File: config.mk
export PLATFORM = ihp-sg13g2
export DESIGN_NAME = instruction_fetch
export DESIGN_NICKNAME = d
export VERILOG_FILES = /design/src/rtl/riscv_pkg.sv /design/src/rtl/fetch_out_reg.sv /design/src/rtl/instruction_fetch.sv
export SDC_FILE = /design/constraint.sdc
export NUM_CORES = 1
export LEC_CHECK = 0
export ABC_CLOCK_PERIOD_IN_PS = 2200
export BUFFER_PORTS_ARGS = -buffer_cell sg13g2_buf_2
export CORE_MARGIN = 20
export CORE_UTILIZATION = 39
export DETAILED_ROUTE_END_ITERATION = 12
export GPL_ROUTABILITY_DRIVEN = 1
export PLACE_DENSITY = 0.65
export SYNTH_ARGS = -nofsm -noshare
export SYNTH_HDL_FRONTEND = slang
export SYNTH_SLANG_ARGS = --single-unit
File: constraint.sdc
create_clock -name clk -period 2.2 [get_ports clk]
set_input_delay 0.22 -clock clk [delete_from_list [all_inputs] [get_ports clk]]
set_output_delay 0.22 -clock clk [all_outputs]
set_load 0.005 [all_outputs]
File: src/rtl/riscv_pkg.sv
// riscv_pkg: shared fetch FSM encoding, PC step, alignment mask and opcode constants
package riscv_pkg;
    typedef enum logic [1:0] {BOOT, RUN, HALT} fetch_state_t;
    localparam int PC_INC = 4;
    localparam logic [1:0] ALIGN_MASK = 2'b11;
    localparam logic [6:0] OP_LUI    = 7'b0110111;
    localparam logic [6:0] OP_AUIPC  = 7'b0010111;
    localparam logic [6:0] OP_JAL    = 7'b1101111;
    localparam logic [6:0] OP_JALR   = 7'b1100111;
    localparam logic [6:0] OP_BRANCH = 7'b1100011;
    localparam logic [6:0] OP_LOAD   = 7'b0000011;
    localparam logic [6:0] OP_STORE  = 7'b0100011;
    localparam logic [6:0] OP_IMM    = 7'b0010011;
    localparam logic [6:0] OP_REG    = 7'b0110011;
    localparam logic [6:0] OP_SYSTEM = 7'b1110011;
endpackage

File: src/rtl/fetch_out_reg.sv
// fetch_out_reg: valid/ready pipeline register with load, flush and hold
module fetch_out_reg #(
    parameter int WORDSIZE = 64,
    parameter int INSTRUCTION_SIZE = 32
) (
    input  logic                        clk,
    input  logic                        rst_n,
    input  logic                        load,
    input  logic                        flush,
    input  logic [INSTRUCTION_SIZE-1:0] in_instruction,
    input  logic [WORDSIZE-1:0]         in_pc,
    output logic                        valid,
    output logic [INSTRUCTION_SIZE-1:0] instruction,
    output logic [WORDSIZE-1:0]         pc
);
    always_ff @(posedge clk or negedge rst_n) begin
        if (!rst_n) begin
            valid       <= 1'b0;
            instruction <= '0;
            pc          <= '0;
        end else if (flush) begin
            valid <= 1'b0;
        end else if (load) begin
            valid       <= 1'b1;
            instruction <= in_instruction;
            pc          <= in_pc;
        end
    end
endmodule

File: src/rtl/instruction_fetch.sv
// instruction_fetch: PC/FSM driving instruction memory into a valid/ready output register
module instruction_fetch import riscv_pkg::*; #(
    parameter int WORDSIZE = 64,
    parameter int INSTRUCTION_SIZE = 32,
    parameter int MEMORY_SIZE = 1024,
    parameter logic [WORDSIZE-1:0] RESET_PC = '0
) (
    input  logic                        clk,
    input  logic                        rst_n,
    output logic [WORDSIZE-1:0]         imem_addr,
    input  logic [INSTRUCTION_SIZE-1:0] imem_instruction,
    input  logic                        redirect,
    input  logic [WORDSIZE-1:0]         redirect_target,
    output logic                        out_valid,
    input  logic                        out_ready,
    output logic [INSTRUCTION_SIZE-1:0] out_instruction,
    output logic [WORDSIZE-1:0]         out_pc,
    output logic                        fetch_error
);
    fetch_state_t state;
    logic [WORDSIZE-1:0] pc;
    logic run, take, oob, bad_target, load, flush;
    assign run        = state == RUN;
    assign take       = (!out_valid || out_ready) && !redirect;
    assign oob        = (pc >> 2) >= WORDSIZE'(MEMORY_SIZE);
    assign bad_target = |(redirect_target[1:0] & ALIGN_MASK);
    assign load       = run && take && !oob;
    // entering HALT on an out-of-range fetch must also drop the held entry
    assign flush      = run && (redirect || (take && oob));
    assign imem_addr  = pc >> 2;
    always_ff @(posedge clk or negedge rst_n) begin
        if (!rst_n) begin
            state       <= BOOT;
            pc          <= RESET_PC;
            fetch_error <= 1'b0;
        end else if (state == BOOT) begin
            state <= RUN;
        end else if (run) begin
            if (redirect && bad_target) begin
                fetch_error <= 1'b1;
                state       <= HALT;
            end else if (redirect) begin
                pc <= redirect_target;
            end else if (take && oob) begin
                fetch_error <= 1'b1;
                state       <= HALT;
            end else if (take) begin
                pc <= pc + WORDSIZE'(PC_INC);
            end
        end
    end
    fetch_out_reg #(.WORDSIZE(WORDSIZE), .INSTRUCTION_SIZE(INSTRUCTION_SIZE)) u_out (
        .clk(clk),
        .rst_n(rst_n),
        .load(load),
        .flush(flush),
        .in_instruction(imem_instruction),
        .in_pc(pc),
        .valid(out_valid),
        .instruction(out_instruction),
        .pc(out_pc)
    );
endmodule
== Yosys cells after proc, flatten, opt, wreduce, memory -nomap -nowiden ==
Index checks and enable logic that the tools add are counted.

* Output and inout bits: 162
* Register bits after elaboration: 164
* Input bits: 100

* Equality and inequality tests: 4
* Add/subtract/negate cells: 1
* Mux-type cells: 13
* $lt $le $gt $ge: 1
* Reduce and logical (&&, ||, !) cells: 22
* Bitwise logic cells: 3

{| class="wikitable"
|+ Operators with widths
! operator !! count
|-
| $mux 64 || 3
|-
| $add 64x3->64 const B || 1
|-
| $ge 62x11->1 const B || 1
|-
| $mux 2 || 5
|-
| $reduce_bool 2->1 || 4
|-
| $logic_and 1x1->1 || 6
|-
| $mux 1 || 5
|-
| $reduce_and 5->1 || 1
|-
| $reduce_and 4->1 || 1
|-
| $logic_not 1->1 || 3
|-
| $ne 3x1->1 const B || 1
|-
| $not 1->1 || 3
|-
| $reduce_and 3->1 || 1
|-
| $reduce_bool 3->1 || 1
|-
| $eq 2x1->1 const B || 1
|-
| $logic_not 2->1 || 1
|-
| $logic_or 1x1->1 || 2
|-
| $ne 2x1->1 const B || 1
|-
| $ne 2x2->1 const B || 1
|-
| $reduce_and 2->1 || 1
|-
| $reduce_or 2->1 || 1
|}

== Depth between registers and ports, before layout ==
Gate-level depths: netlist of run 1.

* Depth in word-level cells: 9
* Depth in mapped cells: 9
* Depth with buffers taken out: 6

== By module ==
From an unflattened synthesis of run 1, not the netlist that was laid out.

* Cells, all modules: 665
* Area total of the unflattened synthesis: 13,658.0 um2

{| class="wikitable"
|+ Modules (own cells, without submodules)
! module !! instances !! area an instance (um2) !! cells each !! seq. area each (um2)
|-
| fetch_out_reg || 1 || 6,900.2 || 207 || 4,751.9
|-
| instruction_fetch || 1 || 6,757.8 || 458 || 3,282.2
|}

== Least setup slack after synthesis of run 1 ==
OpenSTA, ideal clock, no wires.

* Kind: flip-flop to flip-flop
* Start: register pc[28]
* End: register pc[7]
* Slack: 893 ps
* Data arrival time: 1,166 ps
* Clock period less this slack: 1,307 ps
* Cell stages (with the launch flop): 9
* Cell sequence: dfrbpq_1 nor4_2 nand4_1 nor4_2 and2_1 buf_4 buf_8 a21o_1 a221oi_1

* Longest elaborated chain between the ends: 4

{| class="wikitable"
|+ Ends and longest elaborated chain
! item !! line !! RTL
|-
| start, declared || instruction_fetch.sv:21 || <nowiki>logic [WORDSIZE-1:0] pc;</nowiki>
|-
| start signal, assigned || instruction_fetch.sv:43 || <nowiki>pc <= redirect_target;</nowiki>
|-
| start signal, assigned || instruction_fetch.sv:48 || <nowiki>pc <= pc + WORDSIZE'(PC_INC);</nowiki>
|-
| $ge 62x11->1 || instruction_fetch.sv:25 || <nowiki>assign oob = (pc >> 2) >= WORDSIZE'(MEMORY_SIZE);</nowiki>
|-
| $logic_and 1x1->1 || instruction_fetch.sv:44 || <nowiki>end else if (take && oob) begin</nowiki>
|-
| $ne 2x2->1 (no line) || n/a ||
|-
| $reduce_and 5->1 (no line) || n/a ||
|}

Every way passes these cells.
A chain may end at the register's enable or synchronous reset.

== Worst setup path in the final report of run 1 ==
* Start: register pc[12]
* End: register pc[29]

* Longest elaborated chain between the ends: 4

{| class="wikitable"
|+ Ends and longest elaborated chain
! item !! line
|-
| $ge 62x11->1 / $add 64x3->64 (equally long branches) || instruction_fetch.sv:25, instruction_fetch.sv:48
|-
| $logic_and 1x1->1 / $mux 64 (equally long branches) || instruction_fetch.sv:44, instruction_fetch.sv:47
|-
| $ne 2x2->1 (no line) / $mux 64 (equally long branches) || n/a
|-
| $reduce_and 5->1 (no line) / $mux 64 (equally long branches) || n/a
|}

Parallel ways exist; a longest one is shown, timed or not. The select of a mux whose other input is x is not followed.

==> results of run 1 <==
## critical path: stages, from the launching register on
cell and delay [ns]:
dfrbpq_1 0.19, nor4_1 0.20, nand4_1 0.30, nor4_2 0.27
o21ai_1 0.13, buf_1 0.18, buf_1 0.12, buf_1 0.14
buf_1 0.09, o21ai_1 0.07
## report_power, final
group	internal, mW	switching (mW)
Clock	2.16	0.962
Combinational	0.252	0.243
Sequential	4.27	0.104
## per-stage QoR
stage	hold slack (ns)	util, %	instance area, um2	power [mW]	worst slack, ns
3_3_place_gp	0.263	46.7	14400	4.89	0.395
3_5_place_dp	0.264	46.8	14400	4.89	0.328
2_1_floorplan	0.255	-	12400	4.60	0.893
6_report	0.0257	52.4	16200	7.99	0.365
5_1_grt	-0.000295	52.4	16200	8.25	0.0882
4_1_cts	0.00238	51.8	16000	8.03	0.306
## worst paths after layout
kind | start | end | slack (ns) | cells after the start
max | pc[12] | pc[29] | 0.36 | 9
min | redirect_target[25] | pc[25] | 0.03 | 3
max reg2reg | pc[12] | pc[29] | 0.36 | 9
min reg2reg | u_out.pc[61] | u_out.pc[61] | 0.27 | 1
max in group asynchronous | rst_n | u_out.pc[43] | 1.32 | 4
min in group asynchronous | rst_n | u_out.instruction[25] | 0.26 | 2
## cell usage in the layout, fill, tap and decap left out
| master | synthesis | routed |
|---|---|---|
| a21o_1 | 8 | 8 |
| a21oi_1 | 7 | 7 |
| a221oi_1 | 5 | 5 |
| and2_1 | 56 | 56 |
| and3_1 | 2 | 2 |
| and4_1 | 3 | 3 |
| buf_1 | 77 | 68 |
| buf_16 | 0 | 16 |
| buf_2 | 6 | 264 |
| buf_4 | 8 | 2 |
| buf_8 | 6 | 33 |
| dfrbpq_1 | 164 | 164 |
| dlygate4sd3_1 | 0 | 14 |
| inv_1 | 11 | 15 |
| mux2_1 | 41 | 41 |
| nand2_1 | 110 | 110 |
| nand2b_1 | 6 | 6 |
| nand3_1 | 4 | 4 |
| nand4_1 | 2 | 2 |
| nor2_1 | 10 | 10 |
| nor2b_1 | 4 | 4 |
| nor3_1 | 2 | 2 |
| nor4_1 | 12 | 12 |
| nor4_2 | 4 | 4 |
| o21ai_1 | 64 | 64 |
| or2_1 | 2 | 2 |
| tielo | 1 | 2 |
## per-layer routing
layer	routed length (um)	vias to the layer above	track usage, %
Metal1	-	2715	-
Metal2	14100	2299	17.9
Metal3	13900	47	13.7
Metal4	316	0	0
Metal5	0	-	0
## cells by family after synthesis
group | Yosys count
muxes | 41
other | 1
and+or+nand+nor | 217
buffers and inverters | 108
AOI/OAI and AO/OA | 84
DFF | 164
## flip-flops by register name (all words and copies together), names as in the netlist
register           cells
pc                    64
u_out.pc              64
u_out.instruction     32
state                  2
fetch_error            1
u_out.valid            1
## final cells by class
class,count,area [um2]
fill,1666,14700
sequential,164,8030
multi-input combinational,342,3410
timing repair buffer,348,3150
clock buffer,49,1500
inverter,11,59.9
clock inverter,4,21.8
tie,2,14.5
## timing repair
item / in CTS / in global routing
endpoints found under the hold margin: 2 / 12
gates resized for setup: 0 / 0
hold buffers: 2 / 12
==> results_dict.tcl, run 1 <==
set metrics [dict create \
    rsz0062_at_grt "false" \
    die_w_um 218 \
    p_per_area_mw_per_mm2 494 \
    ir_drop_uv 2960 \
    maxSlewHeadroom_pct 87.2 \
    vias 5061 \
    hp-class "in2reg" \
    antenna_found_initial 0 \
    nets 1018 \
    dr.pass1.iters 4 \
    post_route_cells_drive_above_1_share_pct 34.7 \
    synth-simple-area-share_pct 14.9 \
    grt_pass1_vias 5524 \
    grt_use_total_pct 7.80 \
    dp.cells 853 \
    violations "max-fanout violations" \
    start_util_pct 40.1 \
    synth_top_area_cell "dfrbpq_1" \
    seq_area_frac_synth_pct 64.9 \
    leakage_nw 1050 \
    ant_nets 0 \
    diodes 0 \
    worstPathMaxFanout 8 \
    drv_fanout 1 \
    skew_ns 0.0124 \
    die_h_um 218 \
    outcome "complete, but fails checks" \
    ys_warn_count 1 \
    synth_xor_area_share_pct 0 \
    synthMuxAreaShare_pct 6.01 \
    end_kind "flop" \
    arrival_ns 2.08 \
    routed_wl_mm 28.3 \
    cts.htree.levels 5 \
    die-area_mm2 0.0476 \
    overflow 0 \
    num_rows 46 \
    min_period_ns 1.84 \
    cap_viol_max_count 0 \
    netlist.area_leader.share_pct 64.9 \
    grt_start_max_net_pins 17 \
    synth_commonest_cells "164 x dfrbpq_1, 110 x nand2_1, 77 x buf_1" \
    wl_per_cell_um 30.7 \
    synth_cell_types 25 \
    post_drt_via_cell_ratio 5.50 \
    max_freq_mhz 545 \
    ios 262 \
    cts_tree "done" \
    synth_comb_area_leader "simple AND/OR/NAND/NOR gates" \
    grt_pass1_wl_mm 41.3 \
    synth_cells 615 \
    fin_crit_sh_pct 83.4 \
    gp_congestion 0.594 \
    clk_latency_ns 0.37 \
    fin_setup_tns_ns 0 \
    core-area_mm2 0.0309 \
    final-instance-count-excl-fill 920 \
    synth_compound_area_share_pct 6.61 \
    dp_hpwl_mm 22.8 \
    drtIter0Drc 216 \
    cts_setup_buffers 0 \
    clkTransAtPathRegs_ns 0.03 \
    area_delta_synth_final_pct 30.7 \
    cts_sinks 164 \
    start_kind "flop" \
    ys_ff_latch 164 \
    synth-main-ff-cell "dfrbpq_1" \
    yosysMostFrequentCell "dfrbpq_1" \
    syn_avg_cell_area_um2 20.1 \
    netlist_top_cells_area "dfrbpq_1 65%, nand2_1 6.4%, mux2_1 6.0%, o21ai_1 4.7%, buf_1 4.5%" \
    port_buffers 259 \
    worstMarginPinSlew_ns 0.321 \
    clk_path_buf_depth 3 \
    cts_root_buffer "buf_8" \
    drcViolationCount 0 \
    synth_area_mm2 0.0124 \
    cts_made_buffers 49 \
    taps 0 \
    final_max_slew_viol_count 0 \
    setup_viol 0 \
    finalHoldViolations 0 \
    crit_type "reg2reg" \
    required_ns 2.44 \
]
Power figures use the tool's default switching activity.
==> run 2, diff against run 1 <==
ABC_CLOCK_PERIOD_IN_PS = 1800   (was 2200)
clock period = 1.8 ns   (was 2.2 ns; I/O delays follow)
==> run 2 against run 1 <==
Compared with the run above: the flow still finishes with violations (max-fanout violations); maximum frequency increased by 11%; cell area increased by 7.9%; clock skew increased by 0.0073 ns; first-iteration DRC count decreased by 14%; utilization increased by 4.1 points; worst setup slack got worse by 0.21 ns; non-clock buffer count increased by 78.
==> results_dict.tcl, run 2 (same netlist as run 1, synthesis figures left out) <==
set metrics [dict create \
    rr_endpoint "u_out.instruction[14]" \
    grt_use_metal4_pct 0 \
    area_delta_synth_final_pct 41.0 \
    fin_crit_sh_pct 91.5 \
    max_freq_mhz 607 \
    dr.pass1.iters 4 \
    die_w_um 218 \
    hp-class "in2reg" \
    reg_top3 "pc: 64 flops, u_out.pc: 64 flops, u_out.instruction: 32 flops" \
    fin_setup_tns_ns 0 \
    gp_congestion 0.600 \
    drv_fanout 1 \
    start_kind "flop" \
    die_h_um 218 \
    min_period_ns 1.65 \
    leakage_nw 994 \
    required_ns 2.04 \
    end_kind "flop" \
    worstMarginPinSlew_ns 0.328 \
    metal2_usage_pct 19.5 \
    cts_made_buffers 49 \
    reg2reg_depth 9 \
    seq_power_share_pct 54.2 \
    swShare_pct 16.4 \
    cts_tree "done" \
    clkTransAtPathRegs_ns 0.03 \
    crit_type "reg2reg" \
    comb_power_share_pct 7.2 \
    clkPwrFrac_pct 38.6 \
    skew_ns 0.0197 \
    wl_per_cell_um 29.6 \
    ios 262 \
    antenna_found_initial 0 \
    taps 0 \
    final-instance-count-excl-fill 998 \
    finalHoldViolations 0 \
    dp.cells 863 \
    vias 5329 \
    port_buffers 259 \
    total_switching_power_mw 1.61 \
    postPlaceCellArea_mm2 0.0146 \
    grt.metal3_usage_pct 13.7 \
    critPathLaunch "pc[12]" \
    ir_drop_uv 10200 \
    nets 1096 \
    design_area_mm2 0.0175 \
    setup_viol 0 \
    die-area_mm2 0.0476 \
    cp-endpoint "u_out.instruction[14]" \
    cts_root_buffer "buf_8" \
    grt_pass1_vias 5744 \
    core-area_mm2 0.0309 \
    setup_slack_ns 0.153 \
    num_rows 46 \
    start_util_pct 40.1 \
    ant_nets 0 \
    dp_hpwl_mm 22.5 \
    utilization_pct 56.6 \
    drcViolationCount 0 \
    pre_cts_ws_ns 0.0592 \
    diodes 0 \
    cap_viol_max_count 0 \
    p_int_mw 8.25 \
    cts_sinks 164 \
    maxSlewHeadroom_pct 86.9 \
    worstPathMaxFanout 8 \
    reg2reg_from "pc[12]" \
    violations "max-fanout violations" \
    final_max_slew_viol_count 0 \
    overflow 0 \
    grt_pass1_wl_mm 43.3 \
    routed_wl_mm 29.5 \
    r2r_slack_ns 0.15 \
    outcome "complete, but fails checks" \
    drtIter0Drc 186 \
    arrival_ns 1.88 \
    layout_common_cells "273 x buf_2, 164 x dfrbpq_1, 110 x nand2_1, 79 x dlygate4sd3_1, 66 x buf_1" \
    post_drt_via_cell_ratio 5.34 \
    cts.htree.levels 5 \
    grt_start_max_net_pins 17 \
    post_route_cells_drive_above_1_share_pct 33.6 \
    top_usage_layer "Metal2" \
    clk_path_buf_depth 3 \
    p_per_area_mw_per_mm2 565 \
    grt_use_total_pct 8.13 \
    clk_latency_ns 0.38 \
    final_common_cell "buf_2" \
]
[run 2: cell types whose count changed in the layout (fill, tap and decap cells not counted)]
| cell | before | now |
|---|---|---|
| buf_2 | 264 | 273 |
| dlygate4sd3_1 | 14 | 79 |
| buf_8 | 33 | 38 |
| nor4_2 | 4 | 5 |
| nor4_1 | 12 | 11 |
| buf_4 | 2 | 3 |
| buf_1 | 68 | 66 |
[run 2: cell type report]
class / instances / area [um2]
clock buffers: 49 / 1500
clock inverters: 4 / 21.8
fillers: 1593 / 13400
inverters: 11 / 59.9
multi-input cells: 342 / 3420
flip-flops and latches: 164 / 8030
tie cells: 2 / 14.5
repair buffers: 426 / 4410
[run 2: through the flow]
stage	total power, mW	hold slack, ns
global route	10.2	0.00164
detailed placement	5.99	0.265
CTS	9.91	0.000110
finish	9.87	0.00582
floorplan	5.62	0.255
global placement	5.98	0.263
[run 2: worst min-delay path by stage]
stage	depth (start not counted)	start	end	slack, ns
6_report	3	redirect_target[59]	pc[59]	0.006
5_1_grt	2	imem_instruction[23]	u_out.instruction[23]	0.002
4_1_cts	2	imem_instruction[23]	u_out.instruction[23]	0.0001
3_5_place_dp	1	u_out.pc[48]	u_out.pc[48]	0.26
3_3_place_gp	1	u_out.pc[47]	u_out.pc[47]	0.26
2_1_floorplan	1	pc[0]	pc[0]	0.25
[run 2: what timing repair did]
item,in CTS,in global routing
endpoints found under the setup margin,0,66
setup buffers,0,3
hold endpoints to repair,76,3
hold buffers,76,3
gates resized for setup,0,1
[run 2: critical path, stage by stage, from the launching register on]
cell and delay [ns]:
dfrbpq_1 0.19, nor4_1 0.20, nand4_1 0.16, buf_2 0.13
nor4_2 0.16, buf_2 0.13, and2_1 0.10, buf_8 0.09
buf_2 0.15, mux2_1 0.21
[run 2: power by group through the flow]
stage                     logic [mW]  clock network, mW  registers [mW]
after floorplan                0.282                  0            5.34
after global placement         0.600                  0            5.38
after detailed placement       0.605                  0            5.38
after CTS                      0.709               3.85            5.35
after global routing           0.788               4.04            5.37
final                          0.712               3.81            5.35
[run 2: per-layer routing]
metal / part of all wire (%) / wire [um]
Metal2: 52 / 15400
Metal3: 47 / 14000
Metal4: 0.76 / 226
Metal5: 0.024 / 7
==> run 3, diff against run 2 <==
CAP_MARGIN = 10   (was not set)
CORE_MARGIN = not set   (was 20)
==> run 3 against run 2 <==
Compared with the run above: the flow still finishes with violations (max-fanout violations); sequential power hardly changed; non-clock buffer count is 4 higher; cell count is 0.40% higher; global-route usage is 0.34 points higher; critical path type unchanged; critical endpoint is now u_out.instruction[8]; highest routed layer is now Metal4.
==> results_dict.tcl, run 3 (same netlist as run 1, synthesis figures left out) <==
set metrics [dict create \
    cts_root_buffer "buf_8" \
    path_delay_family "simple AND/OR/NAND/NOR gates" \
    cts_tree "done" \
    post_drt_via_cell_ratio 5.45 \
    ir_drop_uv 7020 \
    ant_nets 0 \
    arrival_ns 1.93 \
    clkTransAtPathRegs_ns 0.03 \
    crit_type "reg2reg" \
    pre_cts_ws_ns 0.0504 \
    hp-class "in2reg" \
    clk_latency_ns 0.37 \
    regArea_mm2 0.00803 \
    path_buf_inv 3 \
    setup_slack_ns 0.111 \
    multi_input_area_mm2 0.00343 \
    violations "max-fanout violations" \
    gp_congestion 0.588 \
    dp_hpwl_mm 22.2 \
    design_area_mm2 0.0175 \
    port_buffers 259 \
    worst_hold_startpoint "redirect_target[41]" \
    worstPathMaxFanout 8 \
    leakage_nw 993 \
    worstMarginPinSlew_ns 0.264 \
    rr_endpoint "u_out.instruction[8]" \
    grt_use_metal4_pct 0.0584 \
    rsz0062_at_grt "false" \
    start_kind "flop" \
    metal2_usage_pct 20.2 \
    grt_start_max_net_pins 17 \
    antenna_found_initial 0 \
    nFillCells 1566 \
    fin_crit_sh_pct 93.8 \
    cap_viol_max_count 0 \
    final_max_slew_viol_count 0 \
    cp_slowest_cell "nor4_1" \
    skew_ns 0.0118 \
    p_per_area_mw_per_mm2 565 \
    reg2reg_depth 8 \
    drtIter0Drc 244 \
    die-area_mm2 0.0455 \
    wl_per_cell_um 29.5 \
    dr.pass1.iters 4 \
    cp.depth 8 \
    reg2reg_from "pc[61]" \
    drv_fanout 1 \
    setup_viol 0 \
    reg_top3 "pc: 64 flops, u_out.pc: 64 flops, u_out.instruction: 32 flops" \
    nets 1100 \
    vias 5463 \
    die_h_um 213 \
    routed_wl_mm 29.6 \
    ios 262 \
    layout_common_cells "271 x buf_2, 164 x dfrbpq_1, 110 x nand2_1, 85 x dlygate4sd3_1, 67 x buf_1" \
    hold_depth 3 \
    grt_pass1_wl_mm 43.1 \
    fin_setup_tns_ns 0 \
    clk_path_buf_depth 3 \
    cts_sinks 164 \
    total_power_mw 9.90 \
    grt_pass1_vias 5786 \
    maxSlewHeadroom_pct 89.5 \
    grt_use_total_pct 8.47 \
    die_w_um 213 \
    utilization_pct 56.7 \
    outcome "complete, but fails checks" \
    final_common_cell "buf_2" \
    postPlaceCellArea_mm2 0.0146 \
    end_kind "flop" \
    r2r_slack_ns 0.11 \
    core-area_mm2 0.0309 \
    min_period_ns 1.69 \
    start_util_pct 40.1 \
    required_ns 2.04 \
    finalHoldViolations 0 \
    top_usage_layer "Metal2" \
    post_route_cells_drive_above_1_share_pct 33.2 \
    diodes 0 \
    drcViolationCount 0 \
    cts_made_buffers 49 \
    crit_path_frequent_cell "buf_2" \
    cp_cell_sequence "nor4_1 -> nand4_1 -> buf_2 -> nor4_2 -> and2_1 -> buf_2 -> buf_2 -> mux2_1" \
    area_delta_synth_final_pct 41.5 \
    critPathMaxStageDelay_ns 0.25 \
    grt.metal3_usage_pct 14.2 \
    max_freq_mhz 592 \
    taps 0 \
    cts.htree.levels 5 \
    overflow 0 \
    holdPathEnd "pc[41]" \
    num_rows 46 \
]
run 3: cell types whose count changed in the layout (fill, tap and decap cells not counted), sizes merged:
| cell | delta |
|---|---|
| buf | -2 |
| dlygate4sd3 | +6 |
run 3: cell type report:
type                       count  area share (%)
multi-input combinational    342            19.6
clock inverter                 4           0.124
clock buffer                  49            8.58
sequential                   164            45.9
inverter                      11           0.342
tie                            2          0.0828
timing repair buffer         430            25.4
run 3: worst max-delay path by stage:
stage,startpoint,to,slack (ns)
after floorplan,pc[28],pc[7],0.49
after global placement,pc[61],u_out.instruction[15],0.08
after detailed placement,pc[35],u_out.instruction[20],0.05
after CTS,pc[35],u_out.instruction[8],0.02
after global routing,pc[14],u_out.instruction[8],0.004
final,pc[61],u_out.instruction[8],0.11
run 3: worst register-to-register path, stage by stage (launching register included):
cell and delay (ns):
dfrbpq_1 0.18, nor4_1 0.25, nand4_1 0.16, buf_2 0.12, nor4_2 0.19, and2_1 0.16, buf_2 0.15, buf_2 0.17
mux2_1 0.19
run 3: where the power goes:
group	total, mW	switching, mW	internal (mW)
logic	0.715	0.315	0.399
registers	5.35	0.129	5.22
clock network	3.83	1.19	2.64
run 3: timing repair:
action	4_1_cts	5_1_grt
hold endpoints to repair	70	15
resized for setup	0	2
setup endpoints to repair	0	67
setup buffers	0	3
hold buffers	70	15
run 3: per-stage QoR:
stage               hold WS [ns]  std cells
global route             0.00202       1002
finish                    0.0148       1002
global placement           0.263        861
detailed placement         0.264        861
CTS                     0.000422        984
floorplan                  0.255        616
run 3: routing by layer:
metal	vias up	wire length, um
Metal3	65	13900
Metal4	0	342
Metal2	2511	15300
Metal5	-	0
Metal1	2887	-
